**config.mk**
```make
export PLATFORM = asap7
export DESIGN_NAME = switch_button_peripheral
export DESIGN_NICKNAME = d
export VERILOG_FILES = /design/src/rtl/switch_button_peripheral.sv
export SDC_FILE = /design/constraint.sdc
export NUM_CORES = 1
export LEC_CHECK = 0
export ABC_AREA = 1
export BUFFER_PORTS_ARGS = -buffer_cell BUFx2_ASAP7_75t_R
export CORE_MARGIN = 1
export CORE_UTILIZATION = 31
export CORNER = TC
export CTS_BUF_LIST = BUFx16f_ASAP7_75t_R
export DETAILED_ROUTE_END_ITERATION = 10
export REMOVE_ABC_BUFFERS = 1
export SKIP_CTS_REPAIR_TIMING = 1
export SLEW_MARGIN = 10
export SYNTH_ARGS = -nofsm -noshare
export SYNTH_HDL_FRONTEND = slang
export SYNTH_SLANG_ARGS = --single-unit
```
**constraint.sdc**
```tcl
# times in ps, capacitances in fF
create_clock -name clk -period 335 [get_ports clk]
set_input_delay 67 -clock clk [delete_from_list [all_inputs] [get_ports clk]]
set_output_delay 67 -clock clk [all_outputs]
set_load 3 [all_outputs]
```
**src/rtl/switch_button_peripheral.sv**
```systemverilog
// Basys3 board-input peripheral: synchronises and debounces 16 switches and 5 buttons,
// latches button presses for a level interrupt, and serves everything on an 8-bit read port.
module switch_button_peripheral #(
  parameter int DEBOUNCE_CYCLES = 1000000
) (
  input  logic        clk,
  input  logic        rst,
  input  logic [15:0] sw,
  input  logic [4:0]  btn,
  input  logic        read_enable,
  input  logic [7:0]  read_address,
  output logic [7:0]  read_data,
  output logic        read_valid,
  output logic        btn_irq
);

  localparam int N = 21;
  localparam int CW = (DEBOUNCE_CYCLES > 2) ? $clog2(DEBOUNCE_CYCLES) : 1;
  localparam logic [CW-1:0] LAST = CW'(DEBOUNCE_CYCLES - 1);
  localparam logic [7:0] ID = 8'hB3;

  logic [N-1:0]  raw;
  logic [N-1:0]  s1;
  logic [N-1:0]  s2;
  logic [N-1:0]  stable;
  logic [N-1:0]  stable_next;
  logic [CW-1:0] cnt      [N];
  logic [CW-1:0] cnt_next [N];
  logic [4:0]    press_latch;
  logic [4:0]    latch_next;
  logic [4:0]    rise;
  logic [7:0]    read_mux;

  // Buttons occupy the top five bits so one debounce loop covers every input.
  assign raw = {btn, sw};

  // Any cycle of agreement restarts the count, so only a full run of disagreement flips a bit.
  always_comb begin
    stable_next = stable;
    for (int i = 0; i < N; i++) begin
      cnt_next[i] = '0;
      if (s2[i] != stable[i]) begin
        if (cnt[i] == LAST) begin
          stable_next[i] = s2[i];
        end else begin
          cnt_next[i] = cnt[i] + CW'(1);
        end
      end
    end
  end

  always_comb begin
    read_mux = 8'h00;
    case (read_address)
      8'h00:   read_mux = stable[7:0];
      8'h01:   read_mux = stable[15:8];
      8'h02:   read_mux = {3'b000, stable[20:16]};
      8'h03:   read_mux = {3'b000, press_latch};
      8'h04:   read_mux = ID;
      default: read_mux = 8'h00;
    endcase
  end

  // A press arriving on the clearing edge is OR-ed in after the clear, so set wins.
  assign rise = stable_next[20:16] & ~stable[20:16];

  always_comb begin
    latch_next = press_latch;
    if (read_enable && (read_address == 8'h03)) begin
      latch_next = '0;
    end
    latch_next = latch_next | rise;
  end

  always_ff @(posedge clk) begin
    if (rst) begin
      s1          <= '0;
      s2          <= '0;
      stable      <= '0;
      press_latch <= '0;
      read_data   <= '0;
      read_valid  <= 1'b0;
      for (int i = 0; i < N; i++) begin
        cnt[i] <= '0;
      end
    end else begin
      s1          <= raw;
      s2          <= s1;
      stable      <= stable_next;
      press_latch <= latch_next;
      read_valid  <= read_enable;
      if (read_enable) begin
        read_data <= read_mux;
      end
      for (int i = 0; i < N; i++) begin
        cnt[i] <= cnt_next[i];
      end
    end
  end

  assign btn_irq = |press_latch;

endmodule

```
* Yosys cells after proc, flatten, opt, wreduce, memory -nomap -nowiden
Memory sizes are Yosys's and may differ from the RTL's. Index checks and enable logic that the tools add are counted.
Word-level totals: memories kept 1, bits in writable memories 420, output and inout port bits 10, register bits 77, bits of input ports 32
Memories:
- cnt | words 21, width 20, read ports 21, clocked after memory_dff 0, wr ports 21, RTL line 27 | logic [CW-1:0] cnt [N];
Operators by class: add/sub/neg operators 21, multiplexer cells 78, bitwise gates (word level) 24, eq/ne operators 46, reductions and logical operators 19
Operators with widths (count):
- $mux 20 | 63
- $add 20x1->20 const B | 21
- $eq 20x20->1 const B | 21
- $pmux 8 s5 | 1
- $reduce_and 2->1 | 16
- $ne 1x1->1 | 21
- $or 1x1->1 | 21
- $eq 8x2->1 const B | 2
- $mux 1 | 13
- $eq 8x1->1 const B | 1
- $eq 8x3->1 const B | 1
- $logic_not 8->1 | 1
- $and 5x5->5 | 1
- $mux 5 | 1
- $not 5->5 | 1
- $or 5x5->5 | 1
- $reduce_or 5->1 | 1
- $logic_and 1x1->1 | 1

* Logic depth before layout (Yosys ltp)
Gate-level depths: netlist of run 1.
depth in word-level cells 5, mapped depth 9, mapped depth without buffers 8

* Worst setup path before layout of run 1
OpenSTA, ideal clock, no wires.
kind reg-to-reg, start point memory cnt[0][60] (netlist name), end point memory cnt[0][64] (netlist name), period minus slack after synthesis 269.8 ps, cell stages (with the launch flop) 9, library setup time 20.0 ps, slack 65.2 ps, required time 315.0 ps, arrival 249.8 ps, cell sequence DFFHQNx1 > NOR2x2 > NAND3x2 > INVx2 > NAND2x2 > INVx2 > AOI21x1 > BUFx6f > AND3x4
RTL lines (RTL line):
- start, declared | 27

* Final worst setup path of run 1
start point register press_latch[3], end point output btn_irq
On the way: word-level cells in the longest chain between the ends 1
Ends and longest elaborated chain:
- start, declared | RTL line 29 | logic [4:0] press_latch;
- start signal, assigned | RTL line 90 | press_latch <= latch_next;
- $reduce_or 5->1 | RTL line 101 | assign btn_irq = |press_latch;
- end, declared | RTL line 14 | output logic btn_irq
No other way between the ends.

==> results of run 1 <==
-- power breakdown --
group / internal (mW) / switching, mW / leakage [nW]
sequential: 1.77 / 0.00803 / 109
clock: 0.696 / 0.643 / 18.3
combinational: 0.0339 / 0.0516 / 229
total: 2.50 / 0.703 / 356
-- cells in the final DEF, fill, tap and decap left out, types with 2 or more instances in the layout --
| cell type | count |
|---|---|
| NOR2x1 | 549 |
| DFFHQNx1 | 497 |
| INVx1 | 405 |
| NAND2x1 | 402 |
| AND2x2 | 224 |
| AND3x1 | 167 |
| AOI21x1 | 155 |
| NAND3x1 | 122 |
| XOR2x2 | 104 |
| OAI21x1 | 88 |
| AO21x1 | 81 |
| OR3x1 | 58 |
| NOR3x1 | 52 |
| BUFx2 | 51 |
| OA21x2 | 47 |
| XNOR2x2 | 44 |
| BUFx16f | 33 |
| BUFx3 | 28 |
| AND4x1 | 27 |
| INVx2 | 26 |
| NOR2x2 | 22 |
| OR4x1 | 10 |
| NAND2x2 | 10 |
| OR2x2 | 7 |
| AND3x4 | 7 |
| INVx3 | 6 |
| BUFx6f | 6 |
| AOI211x1 | 4 |
| INVx5 | 4 |
| NAND3x2 | 3 |
| AND2x4 | 3 |
| OA211x2 | 2 |
-- worst max-delay path by stage --
stage	to	slack (ps)
after global routing	btn_irq	13
final	btn_irq	23
after detailed placement	cnt[1][133]	12
after global placement	cnt[1][127]	13
after CTS	btn_irq	16
after floorplan	cnt[0][53]	-0.2
-- routing by layer --
layer  part of all wire  track usage  routed length, um  up-vias
M1                    -            -                  -    10030
M2                 0.47       0.1252               2770    12240
M3                 0.48       0.1004               2809      356
M4                0.033     0.006906                197       79
M5                0.022     0.008728                127        0
M6                    0            0                  0        0
M7                    0            0                  0        -
-- registers in the layout, summed over array words and instances (netlist names) --
signal / flops
cnt: 420
s1: 21
s2: 21
stable: 21
read_data: 8
press_latch: 5
read_valid: 1
-- stage by stage --
| stage | instances | hold slack, ps |
|---|---|---|
| 6_report | 3576 | 6.808 |
| 5_1_grt | 3576 | 0.8696 |
| 4_1_cts | 3566 | -8.852 |
| 3_5_place_dp | 3515 | 49.18 |
| 3_3_place_gp | 3515 | 49.18 |
| 2_1_floorplan | 3111 | 47.69 |
-- final cells by class --
type,count,share of cell area
clock buffer,33,0.02521
timing repair buffer,86,0.01726
multi-input combinational,2190,0.5415
inverter,424,0.04490
tap,328,0.02278
clock inverter,18,0.003195
sequential,497,0.3452
-- kinds of logic (layout without fill, tap and decap cells) --
family | after synthesis | after routing
buffers and inverters | 469 | 561
AOI/OAI and AO/OA | 378 | 378
xor gates and xnor gates | 148 | 148
and+or+nand+nor | 1664 | 1664
DFF | 497 | 497
-- worst reg2reg max path, delay by kind of cell, from the launching register on --
kind / cells / stage delay [ps]
buffers and inverters: 1 / 24
flip-flops: 1 / 65
AO/OA/AOI/OAI: 1 / 77
AND/OR/NAND/NOR: 4 / 114
==> impl_metrics.tcl, run 1 <==
set metrics [dict create \
    track_usage 0.04974 \
    crit_required_ps 268 \
    syn_area_um2 395.5 \
    synthSimpleGateAreaFrac 0.4104 \
    post_drt_wl_per_cell_um 1.651 \
    yosysUniqueCellTypes 34 \
    grt_max_degree 25 \
    viasPerCell 6.347 \
    yosys.area_share.adder 0 \
    numCtsBuffers 28 \
    port_buffers 41 \
    fin_util 0.3331 \
    nFillCells 5770 \
    finalWirelength_um 5905 \
    worstSetupStartpointType "flip-flop" \
    drive_gt1_frac 0.1937 \
    drc 0 \
    grt_remaining_overflow 0 \
    async_flop_share 0 \
    synth_compound_area_frac 0.1044 \
    crit_path_max_fanout 3 \
    ys_ff_latch 497 \
    crit_path_top_delay_cell "DFFHQNx1" \
    yosysMostFrequentCell "NOR2x1" \
    worstSetupEndpointType "output port" \
    fmax_mhz 3207 \
    grt_pass1_vias 21670 \
    synth_xor_area_frac 0.06002 \
    syn_to_final_growth_pct 6.164 \
    p_leak_nw 356.2 \
    crit_type "reg -> out" \
    ant_nets 0 \
    post_dp_cell_area_um2 407.2 \
    relSlewSlack 0.5159 \
    crit_start "press_latch[3]" \
    die_h_um 37.72 \
    hold_path_depth 2 \
    timing.final.crit_period_ps 311.8 \
    root_buffer "BUFx16f" \
    clock_latency_ps 83 \
    yosysSeqAreaShare 0.3665 \
    crit_buf_inv 2 \
    coreArea_um2 1261 \
    path_depth 3 \
    cts_tree "done" \
    nets 3259 \
    dp_slack_ps 12.24 \
    clock_skew_ps 9.607 \
    rsz0062_at_grt "false" \
    finalWeightedCongestion 0.5469 \
    synth_comb_area_leader "simple AND/OR/NAND/NOR gates" \
    synthCells 3156 \
    r2r-start "cnt[0][100]" \
    r2r-end "cnt[0][109]" \
    fp-row-count 131 \
    cts.sinks 497 \
    power_density_nw_per_um2 7625 \
    peakVddDrop_v 0.004391 \
    min_path_type "in -> reg" \
    synth_top_cell_by_area "DFFHQNx1" \
    rrSetupSlack_ps 43 \
    setup_ws_ps 23.18 \
    cts_max_level 1 \
    synth_area_leaders "DFFHQNx1, NOR2x1, NAND2x1" \
    netlist.area_leader.share 0.3665 \
    grt_pass1_wl_um 9848 \
    crit_chain "INVx1, OR5x1, BUFx2" \
    io-pin-count 42 \
    tightest_slew_ps 154.9 \
    r2r_cells 6 \
    antenna_cells 0 \
    critPathMaxStageDelay_ps 56 \
    run_status "finished clean" \
    holdPathEnd "s1[10]" \
    arrival_ps 245 \
    yosysWarnings 2 \
    seq_area_um2 144.9 \
    max_cap_violations 0 \
    report.power.total_mw 3.201 \
    finalInstanceArea_um2 419.8 \
    cp_top_family "flip-flops" \
    finalMaxSlewViolations 0 \
    clk_pin_slew_worst_paths_ps 18 \
    dp_hpwl_um 4535 \
    clk_path_buf_depth 3 \
    dieWidth_um 37.72 \
    hold_path.startpoint "sw[10]" \
    num_vias 22700 \
    die-area_um2 1423 \
    start_util 0.3137 \
    multi_input_area_um2 227.3 \
    drtIter0Drc 392 \
    finalSetupTns_ps 0 \
    drtPass1Iterations 4 \
    setup_viol 0 \
    ys.flop_type "DFFHQNx1" \
    hold_viol_final 0 \
    period_share 0.9308 \
    synth_common_cells "NOR2x1, DFFHQNx1, INVx1" \
    synth.avg_cell_area_um2 0.1253 \
]
No activity file was read; power rests on OpenSTA's default activity.
==> inputs of run 2 (changes only) <==
- CTS_BUF_LIST: BUFx16f_ASAP7_75t_R -> BUFx4_ASAP7_75t_R BUFx8_ASAP7_75t_R
==> run 2 against run 1 <==
Net effect: sequential power about the same; sequential share of layout area shrank 0.43 points; first-iteration DRC count down 8.4%; largest power group unchanged; final cell count grew 2.1%; critical endpoint unchanged.
==> impl_metrics.tcl, run 2 (synthesis gave the netlist of run 1 again) <==
set metrics [dict create \
    run_status "finished clean" \
    critPathMaxStageDelay_ps 55 \
    r2r-start "cnt[0][100]" \
    die_h_um 37.72 \
    p_leak_nw 360.3 \
    largest_register_ffs 420 \
    cts_max_level 2 \
    report.power.total_mw 3.390 \
    viasPerCell 6.311 \
    crit_chain "INVx1, OR5x1, BUFx2" \
    final_common_cell "NOR2x1" \
    rrSetupSlack_ps 44 \
    drive_gt1_frac 0.2116 \
    die-area_um2 1423 \
    finalMaxSlewViolations 0 \
    grt_max_degree 21 \
    cp-endpoint "btn_irq" \
    period_share 0.9487 \
    crit_type "reg -> out" \
    coreArea_um2 1261 \
    start_util 0.3137 \
    track_usage 0.05106 \
    whs_ps 9.410 \
    worstSetupStartpointType "flip-flop" \
    power_density_nw_per_um2 7973 \
    num_vias 23030 \
    path_depth 3 \
    grt_pass1_wl_um 10030 \
    finalWeightedCongestion 0.5469 \
    drc 0 \
    drtPass1Iterations 3 \
    clk_path_buf_depth 3 \
    relSlewSlack 0.5157 \
    port_buffers 41 \
    drtIter0Drc 359 \
    top_register "cnt" \
    finalWirelength_um 6031 \
    clock_skew_ps 9.200 \
    r2r_cells 6 \
    numCtsBuffers 59 \
    final_cell_mix "NOR2x1, DFFHQNx1, INVx1, NAND2x1, AND2x2" \
    crit_path_top_delay_cell "DFFHQNx1" \
    max_cap_violations 0 \
    rsz0062_at_grt "false" \
    crit_start "press_latch[3]" \
    peakVddDrop_v 0.003110 \
    dp_hpwl_um 4535 \
    setup_viol 0 \
    antenna_cells 0 \
    cts.sinks 497 \
    cp_top_family "flip-flops" \
    fmax_mhz 3146 \
    crit_path_max_fanout 3 \
    clk_pin_slew_worst_paths_ps 16 \
    clock_latency_ps 95 \
    crit_required_ps 268 \
    timing.final.crit_period_ps 317.8 \
    hold_viol_final 0 \
    root_buffer "BUFx8" \
    arrival_ps 251 \
    tightest_slew_ps 155.0 \
    min_path_type "in -> reg" \
    worstSetupEndpointType "output port" \
    nets 3304 \
    dieWidth_um 37.72 \
    ant_nets 0 \
    syn_to_final_growth_pct 7.517 \
    post_drt_wl_per_cell_um 1.652 \
    cts_tree "done" \
    crit_buf_inv 2 \
    io-pin-count 42 \
    fp-row-count 131 \
    grt_remaining_overflow 0 \
    r2r-end "cnt[0][109]" \
    grt_pass1_vias 22060 \
]
[run 2: cell types whose count changed in the layout (fill, tap and decap cells not counted)]
cell     delta
BUFx16f    -33
BUFx2      +14
BUFx4      +14
BUFx8      +77
INVx2       +3
INVx4       +3
INVx5       -3
INVx6       -1
[run 2: layout make-up]
cell class                 instances  area [um^2]
sequential                       497        144.9
timing repair buffer             100        8.267
multi-input combinational       2190        227.3
fill                            5788        835.4
clock inverter                    20        1.356
inverter                         424        18.85
clock buffer                      91        14.90
tap                              328        9.564
[run 2: worst min path at each step]
stage	from	to	slack, ps	cells after the start
final	btn[3]	s1[19]	9	3
after detailed placement	s1[6]	s2[6]	49	1
after global routing	btn[3]	s1[19]	0.2	3
after floorplan	s1[0]	s2[0]	48	1
after global placement	s1[0]	s2[0]	49	1
after CTS	btn[3]	s1[19]	-17	2
[run 2: worst reg2reg max path, stage delays in order, from the launching register on]
cell and delay [ps]:
DFFHQNx1 65, NOR2x2 30, NAND3x1 25, NOR2x1 24, INVx1 24, OAI21x1 78, NOR2x1 36
[run 2: through the flow]
step	setup TNS (ps)	setup slack, ps	instances	area [um^2]	utilization
2_1_floorplan	-0.4214	-0.2107	3111	391.1	-
3_3_place_gp	0	13.09	3515	407.2	0.3230
3_5_place_dp	0	12.24	3515	407.2	0.3230
4_1_cts	0	7.918	3626	423.4	0.3359
5_1_grt	0	3.205	3650	425.2	0.3373
6_report	0	17.18	3650	425.2	0.3373
[run 2: where the power goes]
group          total, mW  switching [mW]  internal [mW]
Clock               1.52           0.658          0.864
Sequential          1.78         0.00799           1.77
Combinational     0.0885          0.0523         0.0359
[run 2: metal layers]
| metal | up-vias | wire, um | GRT usage |
|---|---|---|---|
| M1 | 10150 | - | - |
| M2 | 12380 | 2807 | 0.1267 |
| M3 | 388 | 2798 | 0.1004 |
| M4 | 119 | 253 | 0.009412 |
| M5 | 0 | 171 | 0.01205 |
| M6 | 0 | 0 | 0 |
| M7 | - | 0 | 0 |
==> inputs of run 3 (changes only) <==
- CORE_MARGIN: 1 -> default
- CTS_BUF_LIST: BUFx4_ASAP7_75t_R BUFx8_ASAP7_75t_R -> default
==> run 3 against run 2 <==
Net effect: clock power down 7%; sequential power about the same; critical path type unchanged; sequential share of layout area up 0.19 points; register-to-register slack worse by 2 ps; highest routed layer unchanged; total power down 3.2%; core utilization down 0.18 points; maximum frequency down 1.1%; critical path depth unchanged; sequential cell count unchanged; largest cell class unchanged; clock skew up 2.5 ps.
==> impl_metrics.tcl, run 3 (synthesis gave the netlist of run 1 again) <==
set metrics [dict create \
    p_int_mw 2.583 \
    rrSetupSlack_ps 42 \
    finalMaxSlewViolations 0 \
    clk_path_buf_depth 3 \
    clock_skew_ps 11.66 \
    start_util 0.3137 \
    viasPerCell 6.329 \
    drc 0 \
    crit_required_ps 268 \
    ant_nets 0 \
    finalSetupTns_ps 0 \
    final_common_cell "NOR2x1" \
    nets 3286 \
    cts.sinks 497 \
    whs_ps 4.893 \
    grt_max_degree 25 \
    setup_viol 0 \
    swShare 0.2126 \
    die_h_um 37.72 \
    die-area_um2 1423 \
    dp_hpwl_um 4535 \
    fin_util 0.3355 \
    min_path_type "in -> reg" \
    peakVddDrop_v 0.003756 \
    hold_path.startpoint "sw[4]" \
    grt_pass1_vias 21650 \
    fp-row-count 131 \
    finalWeightedCongestion 0.5469 \
    final_cell_mix "NOR2x1, DFFHQNx1, INVx1, NAND2x1, AND2x2" \
    fmax_mhz 3112 \
    numCtsBuffers 28 \
    finalWirelength_um 5907 \
    syn_to_final_growth_pct 6.927 \
    max_cap_violations 0 \
    port_buffers 41 \
    wl_m4_um 196 \
    top_register "cnt" \
    tightest_slew_ps 154.4 \
    grt_remaining_overflow 0 \
    p_comb_frac 0.028 \
    clkPwrFrac 0.432 \
    root_buffer "BUFx8" \
    clock_latency_ps 104 \
    period_share 0.9593 \
    p_leak_nw 360.1 \
    route.m3.wl_um 2806 \
    rsz0062_at_grt "false" \
    post_dp_cell_area_um2 407.2 \
    drive_gt1_frac 0.2006 \
    coreArea_um2 1261 \
    antenna_cells 0 \
    run_status "finished clean" \
    m2Wirelength_um 2782 \
    worstSetupStartpointType "flip-flop" \
    drtPass1Iterations 3 \
    hold_viol_final 0 \
    crit_type "reg -> out" \
    power_density_nw_per_um2 7758 \
    top_layer_used "M5" \
    io-pin-count 42 \
    timing.final.crit_period_ps 321.4 \
    crit_path_max_fanout 2 \
    post_drt_wl_per_cell_um 1.639 \
    largest_register_ffs 420 \
    r2r-start "cnt[0][100]" \
    switchingPower_uw 697.5 \
    grt_pass1_wl_um 9851 \
    dieWidth_um 37.72 \
    arrival_ps 254 \
    drtIter0Drc 399 \
    track_usage 0.04977 \
    p_seq_frac 0.541 \
    crit_start "press_latch[1]" \
    relSlewSlack 0.5175 \
    cts_max_level 1 \
    cts_tree "done" \
    report.power.total_mw 3.281 \
    finalInstanceArea_um2 422.9 \
    clk_pin_slew_worst_paths_ps 18 \
    num_vias 22810 \
    worstSetupEndpointType "output port" \
]
-- run 3: final cells by class --
type,count,area [um^2]
clock buffers,42,12.10
clock inverters,9,0.8165
fillers,5778,837.7
inverters,424,18.87
multi-input cells,2190,227.3
flip-flops and latches,497,144.9
well taps,328,9.564
repair buffers,113,9.258
-- run 3: critical path, stage by stage, from the launching register on --
cell,delay [ps]
DFFHQNx1,59
INVx1,18
OR5x1,48
BUFx3,26
-- run 3: power groups by stage --
| stage | combinational (mW) | clock, mW | sequential, mW |
|---|---|---|---|
| after detailed placement | 0.0854 | 0 | 1.84 |
| after CTS | 0.0856 | 1.45 | 1.78 |
| after global routing | 0.0965 | 1.50 | 1.77 |
| after global placement | 0.0854 | 0 | 1.84 |
| after floorplan | 0.0552 | 0 | 1.84 |
| final | 0.0907 | 1.42 | 1.77 |
-- run 3: final timing paths --
| kind | end | depth (start not counted) |
|---|---|---|
| max | btn_irq | 3 |
| min | s1[4] | 3 |
| max reg2reg | cnt[0][109] | 6 |
| min reg2reg | s2[10] | 1 |
-- run 3: metrics by stage --
| stage | setup WS [ps] | instances |
|---|---|---|
| after global routing | 0.06173 | 3603 |
| after global placement | 13.09 | 3515 |
| final | 13.64 | 3603 |
| after CTS | -3.756 | 3566 |
| after floorplan | -0.2107 | 3111 |
| after detailed placement | 12.24 | 3515 |
-- run 3: routing by layer --
metal,GRT usage,up-vias
M7,0,-
M6,0,0
M5,0.008147,0
M4,0.007066,75
M3,0.1007,360
M2,0.1253,12290
M1,-,10080
